File: src/rtl/merge2_4b_rtl.sv
// Two-input merge: round-robin arbiter feeding a 2-entry {src,msg} FIFO.
// Outputs come only from the head register; a full FIFO still accepts while draining.
module merge2_4b_rtl (
    input  logic       clk,
    input  logic       reset,
    input  logic       in0_val,
    output logic       in0_rdy,
    input  logic [3:0] in0_msg,
    input  logic       in1_val,
    output logic       in1_rdy,
    input  logic [3:0] in1_msg,
    output logic       out_val,
    input  logic       out_rdy,
    output logic [3:0] out_msg,
    output logic       out_src
);

    logic [1:0] count_reg, count_next;
    logic       prio_reg, prio_next;
    logic       space;
    logic       grant0, grant1;
    logic       enq, deq;
    logic [1:0] wr_pos;
    logic [4:0] tail_entry;
    logic [4:0] slot_q [0:1];

    assign space  = (count_reg < 2'd2) || ((count_reg == 2'd2) && out_rdy);

    // Both valid: prio picks; otherwise whichever is valid wins.
    assign grant0 = in0_val && (!in1_val || !prio_reg);
    assign grant1 = in1_val && (!in0_val ||  prio_reg);

    assign in0_rdy = reset && grant0 && space;
    assign in1_rdy = reset && grant1 && space;

    assign enq        = in0_rdy || in1_rdy;
    assign out_val    = (count_reg != 2'd0);
    assign deq        = out_val && out_rdy;
    assign tail_entry = grant1 ? {1'b1, in1_msg} : {1'b0, in0_msg};

    // Slot 0 is always the head; a dequeue shifts slot 1 down before the tail write.
    assign wr_pos     = count_reg - {1'b0, deq};
    assign count_next = count_reg + {1'b0, enq} - {1'b0, deq};
    assign prio_next  = enq ? ~grant1 : prio_reg;

    for (genvar gi = 0; gi < 2; gi++) begin : g_slot
        logic [4:0] entry_reg;
        logic [4:0] entry_next;
        logic [4:0] shifted;

        if (gi == 0) begin : g_head
            assign shifted = deq ? slot_q[1] : entry_reg;
        end else begin : g_tail
            assign shifted = entry_reg;
        end

        always_comb begin
            entry_next = shifted;
            if (enq && (wr_pos == 2'(gi))) begin
                entry_next = tail_entry;
            end
        end

        always_ff @(posedge clk or negedge reset) begin
            if (!reset) begin
                entry_reg <= 5'd0;
            end else begin
                entry_reg <= entry_next;
            end
        end

        assign slot_q[gi] = entry_reg;
    end

    always_ff @(posedge clk or negedge reset) begin
        if (!reset) begin
            count_reg <= 2'd0;
            prio_reg  <= 1'b0;
        end else begin
            count_reg <= count_next;
            prio_reg  <= prio_next;
        end
    end

    assign out_msg = slot_q[0][3:0];
    assign out_src = slot_q[0][4];

endmodule

File: config.mk
export PLATFORM = ihp-sg13g2
export DESIGN_NAME = merge2_4b_rtl
export DESIGN_NICKNAME = d
export VERILOG_FILES = /design/src/rtl/merge2_4b_rtl.sv
export SDC_FILE = /design/constraint.sdc
export NUM_CORES = 1
export LEC_CHECK = 0
export BUFFER_PORTS_ARGS = -buffer_cell sg13g2_buf_2
export CORE_MARGIN = 22
export CORE_UTILIZATION = 30
export DETAILED_ROUTE_END_ITERATION = 7
export PLACE_DENSITY = 0.52
export SLEW_MARGIN = 20
export SYNTH_ARGS = -nofsm -noshare
export SYNTH_HDL_FRONTEND = slang
export SYNTH_SLANG_ARGS = --single-unit
File: constraint.sdc
create_clock -name clk -period 2.2 [get_ports clk]
set_input_delay 0.33 -clock clk [delete_from_list [all_inputs] [get_ports clk]]
set_output_delay 0.33 -clock clk [all_outputs]
set_load 0.05 [all_outputs]
File: ihp-sg13g2_excerpts/config.mk
# Some lines of ihp-sg13g2/config.mk
# A value set with ?= is a default, which the design's own settings replace.
export DONT_USE_CELLS += \
sg13g2_lgcp_1 \
sg13g2_sighold \
sg13g2_slgcp_1 \
sg13g2_dfrbp_2
export IO_PLACER_V ?= Metal2
export IO_PLACER_H ?= Metal3
export CORE_MARGIN ?= 17.5
export PLACE_DENSITY ?= 0.65
export MIN_ROUTING_LAYER    ?= Metal2
export MAX_ROUTING_LAYER    ?= Metal5
File: ihp-sg13g2_excerpts/tech.lef
# Some lines of ihp-sg13g2/lef/sg13g2_tech.lef
LAYER Metal2
  TYPE ROUTING ;
  DIRECTION VERTICAL ;
  PITCH 0.48 ;
  WIDTH 0.20 ;
END Metal2
LAYER Metal3
  TYPE ROUTING ;
  DIRECTION HORIZONTAL ;
  PITCH 0.42 ;
  WIDTH 0.20 ;
END Metal3
LAYER Metal4
  TYPE ROUTING ;
  DIRECTION VERTICAL ;
  PITCH 0.48 ;
  WIDTH 0.20 ;
END Metal4
LAYER Metal5
  TYPE ROUTING ;
  DIRECTION HORIZONTAL ;
  PITCH 0.42 ;
  WIDTH 0.20 ;
END Metal5
# Some lines of ihp-sg13g2/lef/sg13g2_stdcell.lef
SITE CoreSite
  CLASS CORE ;
  SIZE 0.48 BY 3.78 ;
END CoreSite
File: ihp-sg13g2_excerpts/setRC.tcl
# Some lines of ihp-sg13g2/setRC.tcl
# Resistance in kohm and capacitance in pF, per um of wire. Final timing uses extracted values instead.
set_layer_rc -layer Metal2 -resistance 2.53519E-03 -capacitance 1.69121E-04
set_layer_rc -layer Metal3 -resistance 1.54329E-03 -capacitance 1.82832E-04
set_layer_rc -layer Metal4 -resistance 6.31424E-04 -capacitance 1.66454E-04
set_layer_rc -layer Metal5 -resistance 6.84051E-04 -capacitance 8.57431E-05
set_wire_rc -signal -resistance 2.07259E-03 -capacitance 1.73072E-04
set_wire_rc -clock -resistance 2.48603E-03 -capacitance 1.44812E-04
File: ihp-sg13g2_excerpts/cells.lib
/* An excerpt, not the whole library; the values are those that the flow read. Cells: for some kinds
   of gate, the type with the most instances after synthesis of run 1. It also covers part of the
   worst setup path after layout of run 1. Delay tables are given for some arcs of that path.
   Further tables are examples, with their first few index points only. Other cells, attributes and
   tables are omitted. */
/* ihp-sg13g2/lib/sg13g2_stdcell_typ_1p20V_25C.lib */
library (sg13g2_stdcell_typ_1p20V_25C) {
  delay_model : table_lookup;
  capacitive_load_unit (1,pf);
  leakage_power_unit : "1pW";
  time_unit : "1ns";
  voltage_unit : "1V";
  input_threshold_pct_fall : 50;
  input_threshold_pct_rise : 50;
  nom_temperature : 25;
  nom_voltage : 1.2;
  output_threshold_pct_fall : 50;
  output_threshold_pct_rise : 50;
  slew_lower_threshold_pct_fall : 20;
  slew_lower_threshold_pct_rise : 20;
  slew_upper_threshold_pct_fall : 80;
  slew_upper_threshold_pct_rise : 80;
  operating_conditions (sg13g2_stdcell_typ_1p20V_25C) {
    process : 1;
    temperature : 25;
    voltage : 1.2;
  }
  lu_table_template (TIMING_DELAY_7x7ds1) {
    variable_1 : input_net_transition;
    variable_2 : total_output_net_capacitance;
  }
  power_lut_template (passive_POWER_7x1ds1) {
    variable_1 : input_transition_time;
  }
  cell (sg13g2_dfrbpq_1) {
    area : 48.9888;
    cell_leakage_power : 510.516;
    pin (Q) {
      direction : "output";
      function : "IQ";
      max_capacitance : 0.3;
    }
    pin (CLK) {
      direction : "input";
      capacitance : 0.00276968;
      internal_power () {
        rise_power (passive_POWER_7x1ds1) {
          index_1 ("0.0186, 0.0966, 0.174");
          values ( \
            "0.0110468, 0.0106605, 0.0106869" \
          );
        }
      }
    }
    pin (D) {
      direction : "input";
      capacitance : 0.00141962;
    }
    pin (RESET_B) {
      direction : "input";
      capacitance : 0.00508666;
    }
    ff (IQ,IQN) {
      clear : "RESET_B'";
      clocked_on : "CLK";
      next_state : "D";
    }
  }
  cell (sg13g2_inv_1) {
    area : 5.4432;
    cell_leakage_power : 63.0032;
    pin (Y) {
      direction : "output";
      function : "!(A)";
      max_capacitance : 0.3;
      timing () {
        related_pin : "A";
        timing_sense : negative_unate;
        timing_type : combinational;
        cell_fall (TIMING_DELAY_7x7ds1) {
          index_1 ("0.0186, 0.0966, 0.174, 0.3294, 0.6408, 1.263, 2.5074");
          index_2 ("0.001, 0.0234, 0.039, 0.0648, 0.108, 0.18, 0.3");
          values ( \
            "0.0198838, 0.0721482, 0.106608, 0.163526, 0.258838, 0.417664, 0.68239", \
            "0.0396842, 0.11785, 0.155482, 0.21366, 0.309006, 0.467732, 0.732414", \
            "0.0504068, 0.151895, 0.196172, 0.259858, 0.357974, 0.517016, 0.781368", \
            "0.0639681, 0.20284, 0.259958, 0.33725, 0.447722, 0.613551, 0.87889", \
            "0.0825663, 0.278092, 0.355484, 0.457674, 0.59548, 0.788178, 1.07181", \
            "0.10692, 0.382434, 0.493138, 0.633677, 0.820791, 1.06594, 1.40599", \
            "0.138582, 0.518518, 0.678865, 0.883179, 1.1421, 1.4823, 1.92415" \
          );
        }
      }
    }
    pin (A) {
      direction : "input";
      capacitance : 0.00286745;
    }
  }
  cell (sg13g2_mux2_1) {
    area : 18.144;
    cell_leakage_power : 246.339;
    pin (X) {
      direction : "output";
      function : "(!S*A0)+(S*A1)";
      max_capacitance : 0.3;
    }
    pin (A0) {
      direction : "input";
      capacitance : 0.00278055;
    }
    pin (A1) {
      direction : "input";
      capacitance : 0.00288461;
    }
    pin (S) {
      direction : "input";
      capacitance : 0.00505031;
    }
  }
  cell (sg13g2_nand3_1) {
    area : 9.072;
    pin (Y) {
      direction : "output";
      function : "!(A*B*C)";
      max_capacitance : 0.3;
      timing () {
        related_pin : "C";
        timing_sense : negative_unate;
        timing_type : combinational;
        cell_fall (TIMING_DELAY_7x7ds1) {
          index_1 ("0.0186, 0.0966, 0.174, 0.3294, 0.6408, 1.263, 2.5074");
          index_2 ("0.001, 0.0234, 0.039, 0.0648, 0.108, 0.18, 0.3");
          values ( \
            "0.0571511, 0.192513, 0.285443, 0.439264, 0.696317, 1.12471, 1.839", \
            "0.0828929, 0.223763, 0.317191, 0.471129, 0.728545, 1.15743, 1.87152", \
            "0.099889, 0.250183, 0.344842, 0.499122, 0.756678, 1.18554, 1.8998", \
            "0.123249, 0.295429, 0.395541, 0.55316, 0.811579, 1.24064, 1.95658", \
            "0.153729, 0.37037, 0.482429, 0.65214, 0.919915, 1.35218, 2.06685", \
            "0.191117, 0.4857, 0.621321, 0.817591, 1.11162, 1.56554, 2.29138", \
            "0.248953, 0.650458, 0.832689, 1.07665, 1.42319, 1.93123, 2.70611" \
          );
        }
      }
    }
    pin (A) {
      direction : "input";
      capacitance : 0.00287977;
    }
    pin (B) {
      direction : "input";
      capacitance : 0.00300949;
    }
    pin (C) {
      direction : "input";
      capacitance : 0.00297917;
    }
  }
  cell (sg13g2_o21ai_1) {
    area : 9.072;
    cell_leakage_power : 126.64;
    pin (Y) {
      direction : "output";
      function : "!((A1+A2)*B1)";
      max_capacitance : 0.3;
    }
    pin (A1) {
      direction : "input";
      capacitance : 0.00337155;
    }
    pin (A2) {
      direction : "input";
      capacitance : 0.0033406;
    }
    pin (B1) {
      direction : "input";
      capacitance : 0.00320963;
    }
  }
}
; ---- Use of the excerpt's cells after synthesis of run 1
[synth_cell_usage]
columns = cell, n, area_um2
row1 = mux2_1, 16, 290.3
row2 = dfrbpq_1, 13, 636.9
row3 = inv_1, 5, 27.2
row4 = o21ai_1, 4, 36.3
row5 = nand3_1, 1, 9.1
row6 = other types (14), 22, 239.5
row7 = total, 61, 1239.2

; ---- Worst setup path after layout of run 1, arc by arc
; With extracted wires. A load is pins plus wire; the timer also models wire resistance, so a delay can differ from the table's value at that load.
[layout_path_start]
path_kind = in2out
input_arrival_ns = 0.3300
[layout_arcs]
columns = cell, arc, edges, wire_delay_in_ns, in_slew_ns, load_pF, cell_delay_ns, t_out_ns
row1 = buf_2, A->X, rise->rise, 0.0001, 0.0001, 0.0206, 0.0770, 0.4071
row2 = inv_1, A->Y, rise->fall, 0.0002, 0.0512, 0.0038, 0.0359, 0.4431
row3 = o21ai_1, A2->Y, fall->rise, 0.0000, 0.0237, 0.0254, 0.2320, 0.6752
row4 = nand3_1, C->Y, rise->fall, 0.0002, 0.2744, 0.0075, 0.1629, 0.8383
row5 = nor2_1, B->Y, fall->rise, 0.0000, 0.1036, 0.0032, 0.0741, 0.9124
row6 = buf_2, A->X, rise->rise, 0.0000, 0.0606, 0.0527, 0.1546, 1.0671
[layout_capture]
arrival_ns = 1.0679
required_ns = 1.8700
slack_ns = 0.8021

==> metrics.csv, run 1 <==
metric;value;unit
status;finished, final reports clean;
CP Max Fanout;6;
first-pass GRT wire length;3.79;mm
count of buffers from port buffering;20;
Slew @ Worst Pin;395;ps
CP Launch Type;input port;
post-synthesis compound-gate area fraction;0.0966;
sequential share of the synthesized area;0.514;
# Max-Cap Violations;0;
pins over their fanout limit;0;
family with the most delay on the worst path;buffers and inverters;
RSZ-0062 raised after global routing;false;
Setup TNS Final;0;ps
total detailed-routing wirelength;2.42;mm
kind of critical path;in -> out;
Synth Instances;61;
IO Pins;21;
fin nets;101;
HPWL Detailed;1.86;mm
Top Metal Used;Metal3;
Hold Vio Cnt, Final;0;
# setup viols final;0;
synth unique cells;19;
Die W;108;um
Antenna Cells;0;
register area;637;um2
simple-gate portion of the synthesized area;0.133;
# rows;16;
CTS clock-pin slew for the worst setup and hold paths;80;ps
CTS Buffer Depth;2;
most used cell, CP;buf_2;
H-tree levels;1;
Final Max Slew Viols;0;
Metal4 WL;0;um
Avg Inst Size Synth;20.3;um2
share of layout cells above drive strength 1;0.322;
Mapped Nets;74;
1st-iter DRT viols;13;
Mapped Area;0.00124;mm2
worst vdd ir;2.03;mV
leak pwr;156;nW
Critical Path Sink Type;primary output;
Synth top area share;0.514;
initial antenna violation count;0;
Post-CTS Resized;0;
DR DRC count;0;
top_reg_cell synth;dfrbpq_1;
final worst-path cycle share;0.635;
Metal2 Wirelength;1.20;mm
area of the multi-input gates;575;um2
Initial Util;0.321;
post-DR wirelength/cell;27.8;um
placed cell areas;0.00144;mm2
# fillers;251;
crit-path max cell delay;230;ps
post-CTS setup buffer count;0;
GPL Wtd Cong;0.509;
Die Height;108;um
Taps Inserted;0;
post-synth top area cell;dfrbpq_1;
total number of vias;525;
CTS Root Cell;buf_2;
final instance area;0.00147;mm2
Area Overhead vs Synth;18.4;%
Slowest-stage cell, CP;o21ai_1;
Post-CTS Hold Buffers;0;
register bit total from synthesis;13;
Buffers & Inverters on Critical Path;3;
total CTS buffers;3;
PwrDens;568;mW/mm2
routed length on Metal3;1.22;mm
Total Routing Usage GR;0.0299;
CTS tree;done;
Largest register FFs;10;
xor/xnor share of the synthesized area;0;
vias in the first global route;554;
WP data required;1870;ps
synthesis warning total;1;
core area;0.00386;mm2
via/cell ratio;6.03;
Die Area;0.0117;mm2
pin count of the biggest net entering global routing;9;
top-count cell post-synth;mux2_1;
Layout Skew;5.95;ps
crit path cell chain;buf_2, inv_1, o21ai_1, nand3_1, nor2_1, buf_2;
Skew-Pair Late Insertion Delay;180;ps
crit path time final;1400;ps
first-pass detailed-route iteration total;3;
post-route antenna net violation count;0;
dominant combinational cell family by area after synthesis;multiplexers;
overflow left after global routing;0;
Post-synth top cells;mux2_1 (16), dfrbpq_1 (13), inv_1 (5);
Hold WC Path Type;reg -> reg;
Worst slew margin;0.842;
Synth area leaders;dfrbpq_1 (51%), mux2_1 (23%), a21oi_2 (3.5%);
FMAX;0.715;GHz
clock sink count;13;
mux contribution to synthesized area;0.234;
Worst EP arrival;1070;ps
path summary, 6_finish.rpt:
kind	startpoint	slack, ps	end	cells after the start
max	out_rdy	800	in0_rdy	6
min	g_slot[1].entry_reg[4]	330	g_slot[1].entry_reg[4]	2
max reg2reg	count_reg[1]	1110	g_slot[0].entry_reg[2]	3
min reg2reg	g_slot[1].entry_reg[4]	330	g_slot[1].entry_reg[4]	2
max in group asynchronous	reset	1530	g_slot[1].entry_reg[0]	2
min in group asynchronous	reset	370	count_reg[0]	1
worst register-to-register path, stage by stage (launching register included):
cell      delay [ps]
dfrbpq_1         260
o21ai_1          360
mux2_1           240
mux2_1           110
layer usage:
layer,vias up,GRT usage
Metal1,280,-
Metal3,0,0.0539
Metal4,0,0
Metal5,-,0
Metal2,245,0.0671
area by class of cell:
cell class                 instances  share of cell area
timing repair buffer              22               0.133
sequential                        13               0.434
clock buffer                       3              0.0185
clock inverter                     1             0.00371
multi-input combinational         43               0.392
inverter                           5              0.0185
metrics by stage:
step / std cells / setup slack (ps) / power [W] / hold slack [ps] / util
floorplan: 61 / 857 / 0.000688 / 278 / -
global placement: 83 / 854 / 0.000764 / 297 / 0.372
detailed placement: 83 / 804 / 0.000767 / 306 / 0.372
CTS: 87 / 783 / 0.000844 / 332 / 0.380
global route: 87 / 671 / 0.000877 / 341 / 0.380
finish: 87 / 802 / 0.000833 / 327 / 0.380
kinds of logic after synthesis:
family | Yosys count
flip-flops | 13
AND/OR/NAND/NOR | 16
AO/OA/AOI/OAI | 11
buffers and inverters | 5
multiplexers | 16
where the power goes:
| part | internal, W | switching (W) | total, W |
|---|---|---|---|
| Sequential | 0.000450 | 0.0000311 | 0.000481 |
| Combinational | 0.000120 | 0.000152 | 0.000272 |
| Clock | 0.0000289 | 0.0000507 | 0.0000798 |
cell usage in the layout, fill, tap and decap left out:
master	count
nor3_2	1
nor2b_2	1
mux2_1	16
nand3_1	1
nand2_1	2
nor3_1	1
inv_1	6
nand3b_1	1
and4_1	1
buf_2	23
o21ai_1	4
nand2b_1	2
buf_1	2
a21o_1	1
or2_1	1
nor2_1	2
nand4_1	2
and3_1	1
a21oi_2	3
dfrbpq_1	13
a21oi_1	3
No activity file was read; power rests on OpenSTA's default activity.
==> run 2, diff against run 1 <==
--- a/config.mk
+++ b/config.mk
@@ -5,11 +5,12 @@
 export SDC_FILE = /design/constraint.sdc
 export NUM_CORES = 1
 export LEC_CHECK = 0
+export ABC_AREA = 1
 export BUFFER_PORTS_ARGS = -buffer_cell sg13g2_buf_2
 export CORE_MARGIN = 22
 export CORE_UTILIZATION = 30
 export DETAILED_ROUTE_END_ITERATION = 7
-export PLACE_DENSITY = 0.52
+export PLACE_DENSITY = 0.53
 export SLEW_MARGIN = 20
 export SYNTH_ARGS = -nofsm -noshare
 export SYNTH_HDL_FRONTEND = slang
==> constraint.sdc (replaced) <==
create_clock -name clk -period 1.15 [get_ports clk]
set_input_delay 0.1725 -clock clk [delete_from_list [all_inputs] [get_ports clk]]
set_output_delay 0.1725 -clock clk [all_outputs]
set_load 0.05 [all_outputs]
==> run 2 against run 1 <==
  * Worst setup slack lost 730 ps
  * Register-to-register slack lost 990 ps
  * Power grew 85%
  * First-iteration DRC count grew 92%
  * Clock power grew 90%
  * Critical path depth is the same
  * Die area grew 0.79%
  * Worst hold slack lost 91 ps
  * Largest power group unchanged
  * Highest routed layer is now Metal4
==> metrics.csv, run 2 <==
metric;value;unit;change
status;finished, final reports clean;;
total CTS buffers;3;;unchanged
Critical Path Sink Type;primary output;;
Avg Inst Size Synth;16.5;um2;-19%
Worst EP arrival;900;ps;-170 ps
Taps Inserted;0;;unchanged
Buffers & Inverters on Critical Path;2;;-1
area of the multi-input gates;595;um2;+3.5%
# setup viols final;0;;unchanged
H-tree levels;1;;unchanged
Die Height;109;um;+0.39%
vias in the first global route;640;;+16%
IO Pins;21;;unchanged
Mapped Nets;89;;+20%
FMAX;0.930;GHz;
post-synth top area cell;dfrbpq_1;;
worst r2r src;count_reg[0];;
first-pass detailed-route iteration total;4;;+1
sequential share of the synthesized area;0.507;;-0.00668
Metal2 Wirelength;1.39;mm;+16%
R2R cell count;9;;+6
CTS Root Cell;buf_2;;
Slowest-stage cell, CP;dfrbpq_2;;
# rows;16;;unchanged
Hold Vio Cnt, Final;0;;unchanged
first-pass GRT wire length;4.14;mm;+9.3%
via/cell ratio;5.56;;-7.9%
# Max-Cap Violations;0;;unchanged
Critical R2R Capture;g_slot[0].entry_reg[4];;
core area;0.00389;mm2;+0.75%
Skew-Pair Late Insertion Delay;180;ps;about the same
most used cell, CP;nand2_2;;
Synth Instances;76;;+25%
initial antenna violation count;0;;unchanged
kind of critical path;reg -> out;;
overflow left after global routing;0;;unchanged
Die Area;0.0118;mm2;+0.79%
Layout Skew;4.93;ps;-1.02 ps
pin count of the biggest net entering global routing;9;;unchanged
Slew @ Worst Pin;232;ps;-163 ps
Post-Layout Cell Count;108;;+24%
family with the most delay on the worst path;simple AND/OR/NAND/NOR gates;;
commonest non-fill, non-tap cell in the layout;buf_2;;
top_reg_cell synth;dfrbpq_1;;
register bit total from synthesis;13;;unchanged
crit-path max cell delay;200;ps;-30 ps
Post-synth top cells;nand2_1 (21), dfrbpq_1 (13), nand3_1 (8);;
Die W;109;um;+0.39%
synthesis warning total;1;;unchanged
Setup TNS Final;0;ps;unchanged
register area;639;um2;+0.28%
DP Cell Count;99;;+19%
Final Max Slew Viols;0;;unchanged
Synth top area share;0.507;;-0.00668
leak pwr;150;nW;-3.8%
CTS Buffer Depth;2;;unchanged
HPWL Detailed;2.04;mm;+9.5%
fin nets;122;;+21%
PwrDens;978;mW/mm2;+72%
1st-iter DRT viols;25;;+12
Antenna Cells;0;;unchanged
routed length on Metal3;1.20;mm;-2.0%
worst setup margin;74.8;ps;-727 ps
Setup WS pre-CTS;32.3;ps;-772 ps
GPL Wtd Cong;0.500;;-1.7%
Reg2Reg Setup Slack;120;ps;-990 ps
Largest register FFs;10;;unchanged
CP Launch Type;flop;;
Initial Util;0.323;;+0.00180
Total Routing Usage GR;0.0316;;+0.00166
# fillers;257;;+2.4%
crit path launch;count_reg[0];;
commonest non-fill, non-tap cells in the layout;buf_2 (21), nand2_1 (18), dfrbpq_1 (12);;
total number of vias;600;;+14%
share of layout cells above drive strength 1;0.417;;+0.0948
pins over their fanout limit;0;;unchanged
Synth area leaders;dfrbpq_1 (51%), nand2_1 (12%), mux2_2 (6.4%);;
fin util;0.406;;+0.0256
post-DR wirelength/cell;24.2;um;-13%
clock sink count;13;;unchanged
WP data required;980;ps;-890 ps
Metal4 WL;36;um;+36 um
final worst-path cycle share;0.935;;
CTS clock-pin slew for the worst setup and hold paths;80;ps;about the same
Worst slew margin;0.907;;+0.0649
DR DRC count;0;;unchanged
top-count cell post-synth;nand2_1;;
Area Overhead vs Synth;25.7;%;
synth unique cells;18;;-1
Mapped Area;0.00126;mm2;+1.3%
CP Max Fanout;3;;-3
total detailed-routing wirelength;2.62;mm;+8.1%
post-route antenna net violation count;0;;unchanged
CTS tree;done;;
count of buffers from port buffering;20;;unchanged
crit path cell chain;inv_1, nand2_2, nand2_2, nand2_2, nor3_2, buf_8;;
Hold WC Path Type;in -> async;;
crit path time final;1080;ps;
worst vdd ir;10.2;mV;+400%
[run 2: cell count changes in the layout (fill, tap and decap cells not counted), moves of 4 or more]
| cell | before | now |
|---|---|---|
| nand2_2 | 0 | 7 |
| mux2_2 | 0 | 4 |
| nor2_2 | 0 | 4 |
| buf_1 | 2 | 7 |
| nand3_1 | 1 | 8 |
| mux2_1 | 16 | 4 |
| nand2_1 | 2 | 18 |
[run 2: cell type report]
class / count / share of cell area
sequential: 13 / 0.405
multi-input combinational: 56 / 0.377
timing repair buffer: 28 / 0.169
inverter: 7 / 0.0287
clock buffer: 3 / 0.0172
clock inverter: 1 / 0.00345
[run 2: worst max-delay path by stage]
stage	cells after the start	to	slack, ps
global route	6	in0_rdy	-5
detailed placement	9	g_slot[0].entry_reg[0]	30
floorplan	9	g_slot[0].entry_reg[4]	4
finish	6	in0_rdy	70
global placement	9	g_slot[0].entry_reg[0]	40
CTS	6	in1_rdy	4
[run 2: kinds of logic (layout without fill, tap and decap cells)]
| kind of cell | after synthesis | after routing | share of synthesized area |
|---|---|---|---|
| buf+inv | 7 | 39 | 0.0361 |
| flops | 13 | 13 | 0.507 |
| compound gates | 8 | 8 | 0.0650 |
| simple gates | 40 | 40 | 0.270 |
| mux | 8 | 8 | 0.121 |
[run 2: stage by stage]
step	total power (W)	cell area (um2)	hold WS (ps)
2_1_floorplan	0.00124	1260	268
3_3_place_gp	0.00139	1470	287
3_5_place_dp	0.00139	1470	290
4_1_cts	0.00154	1500	236
5_1_grt	0.00162	1580	229
6_report	0.00154	1580	236
[run 2: repair_timing]
action,CTS,global route
setup buffers,0,5
endpoints found under the setup margin,0,6
hold buffers,0,0
hold endpoints to repair,0,0
gates resized for setup,0,8
[run 2: power breakdown]
group	internal [W]	switching [W]
clock	0.0000553	0.0000968
combinational	0.000181	0.000308
sequential	0.000847	0.0000550
total	0.00108	0.000460
[run 2: metal layers]
layer | share of wire | GRT usage | up-vias
Metal2 | 0.53 | 0.0731 | 268
Metal5 | 0 | 0 | -
Metal4 | 0.014 | 0 | 0
Metal1 | - | - | 323
Metal3 | 0.46 | 0.0552 | 9
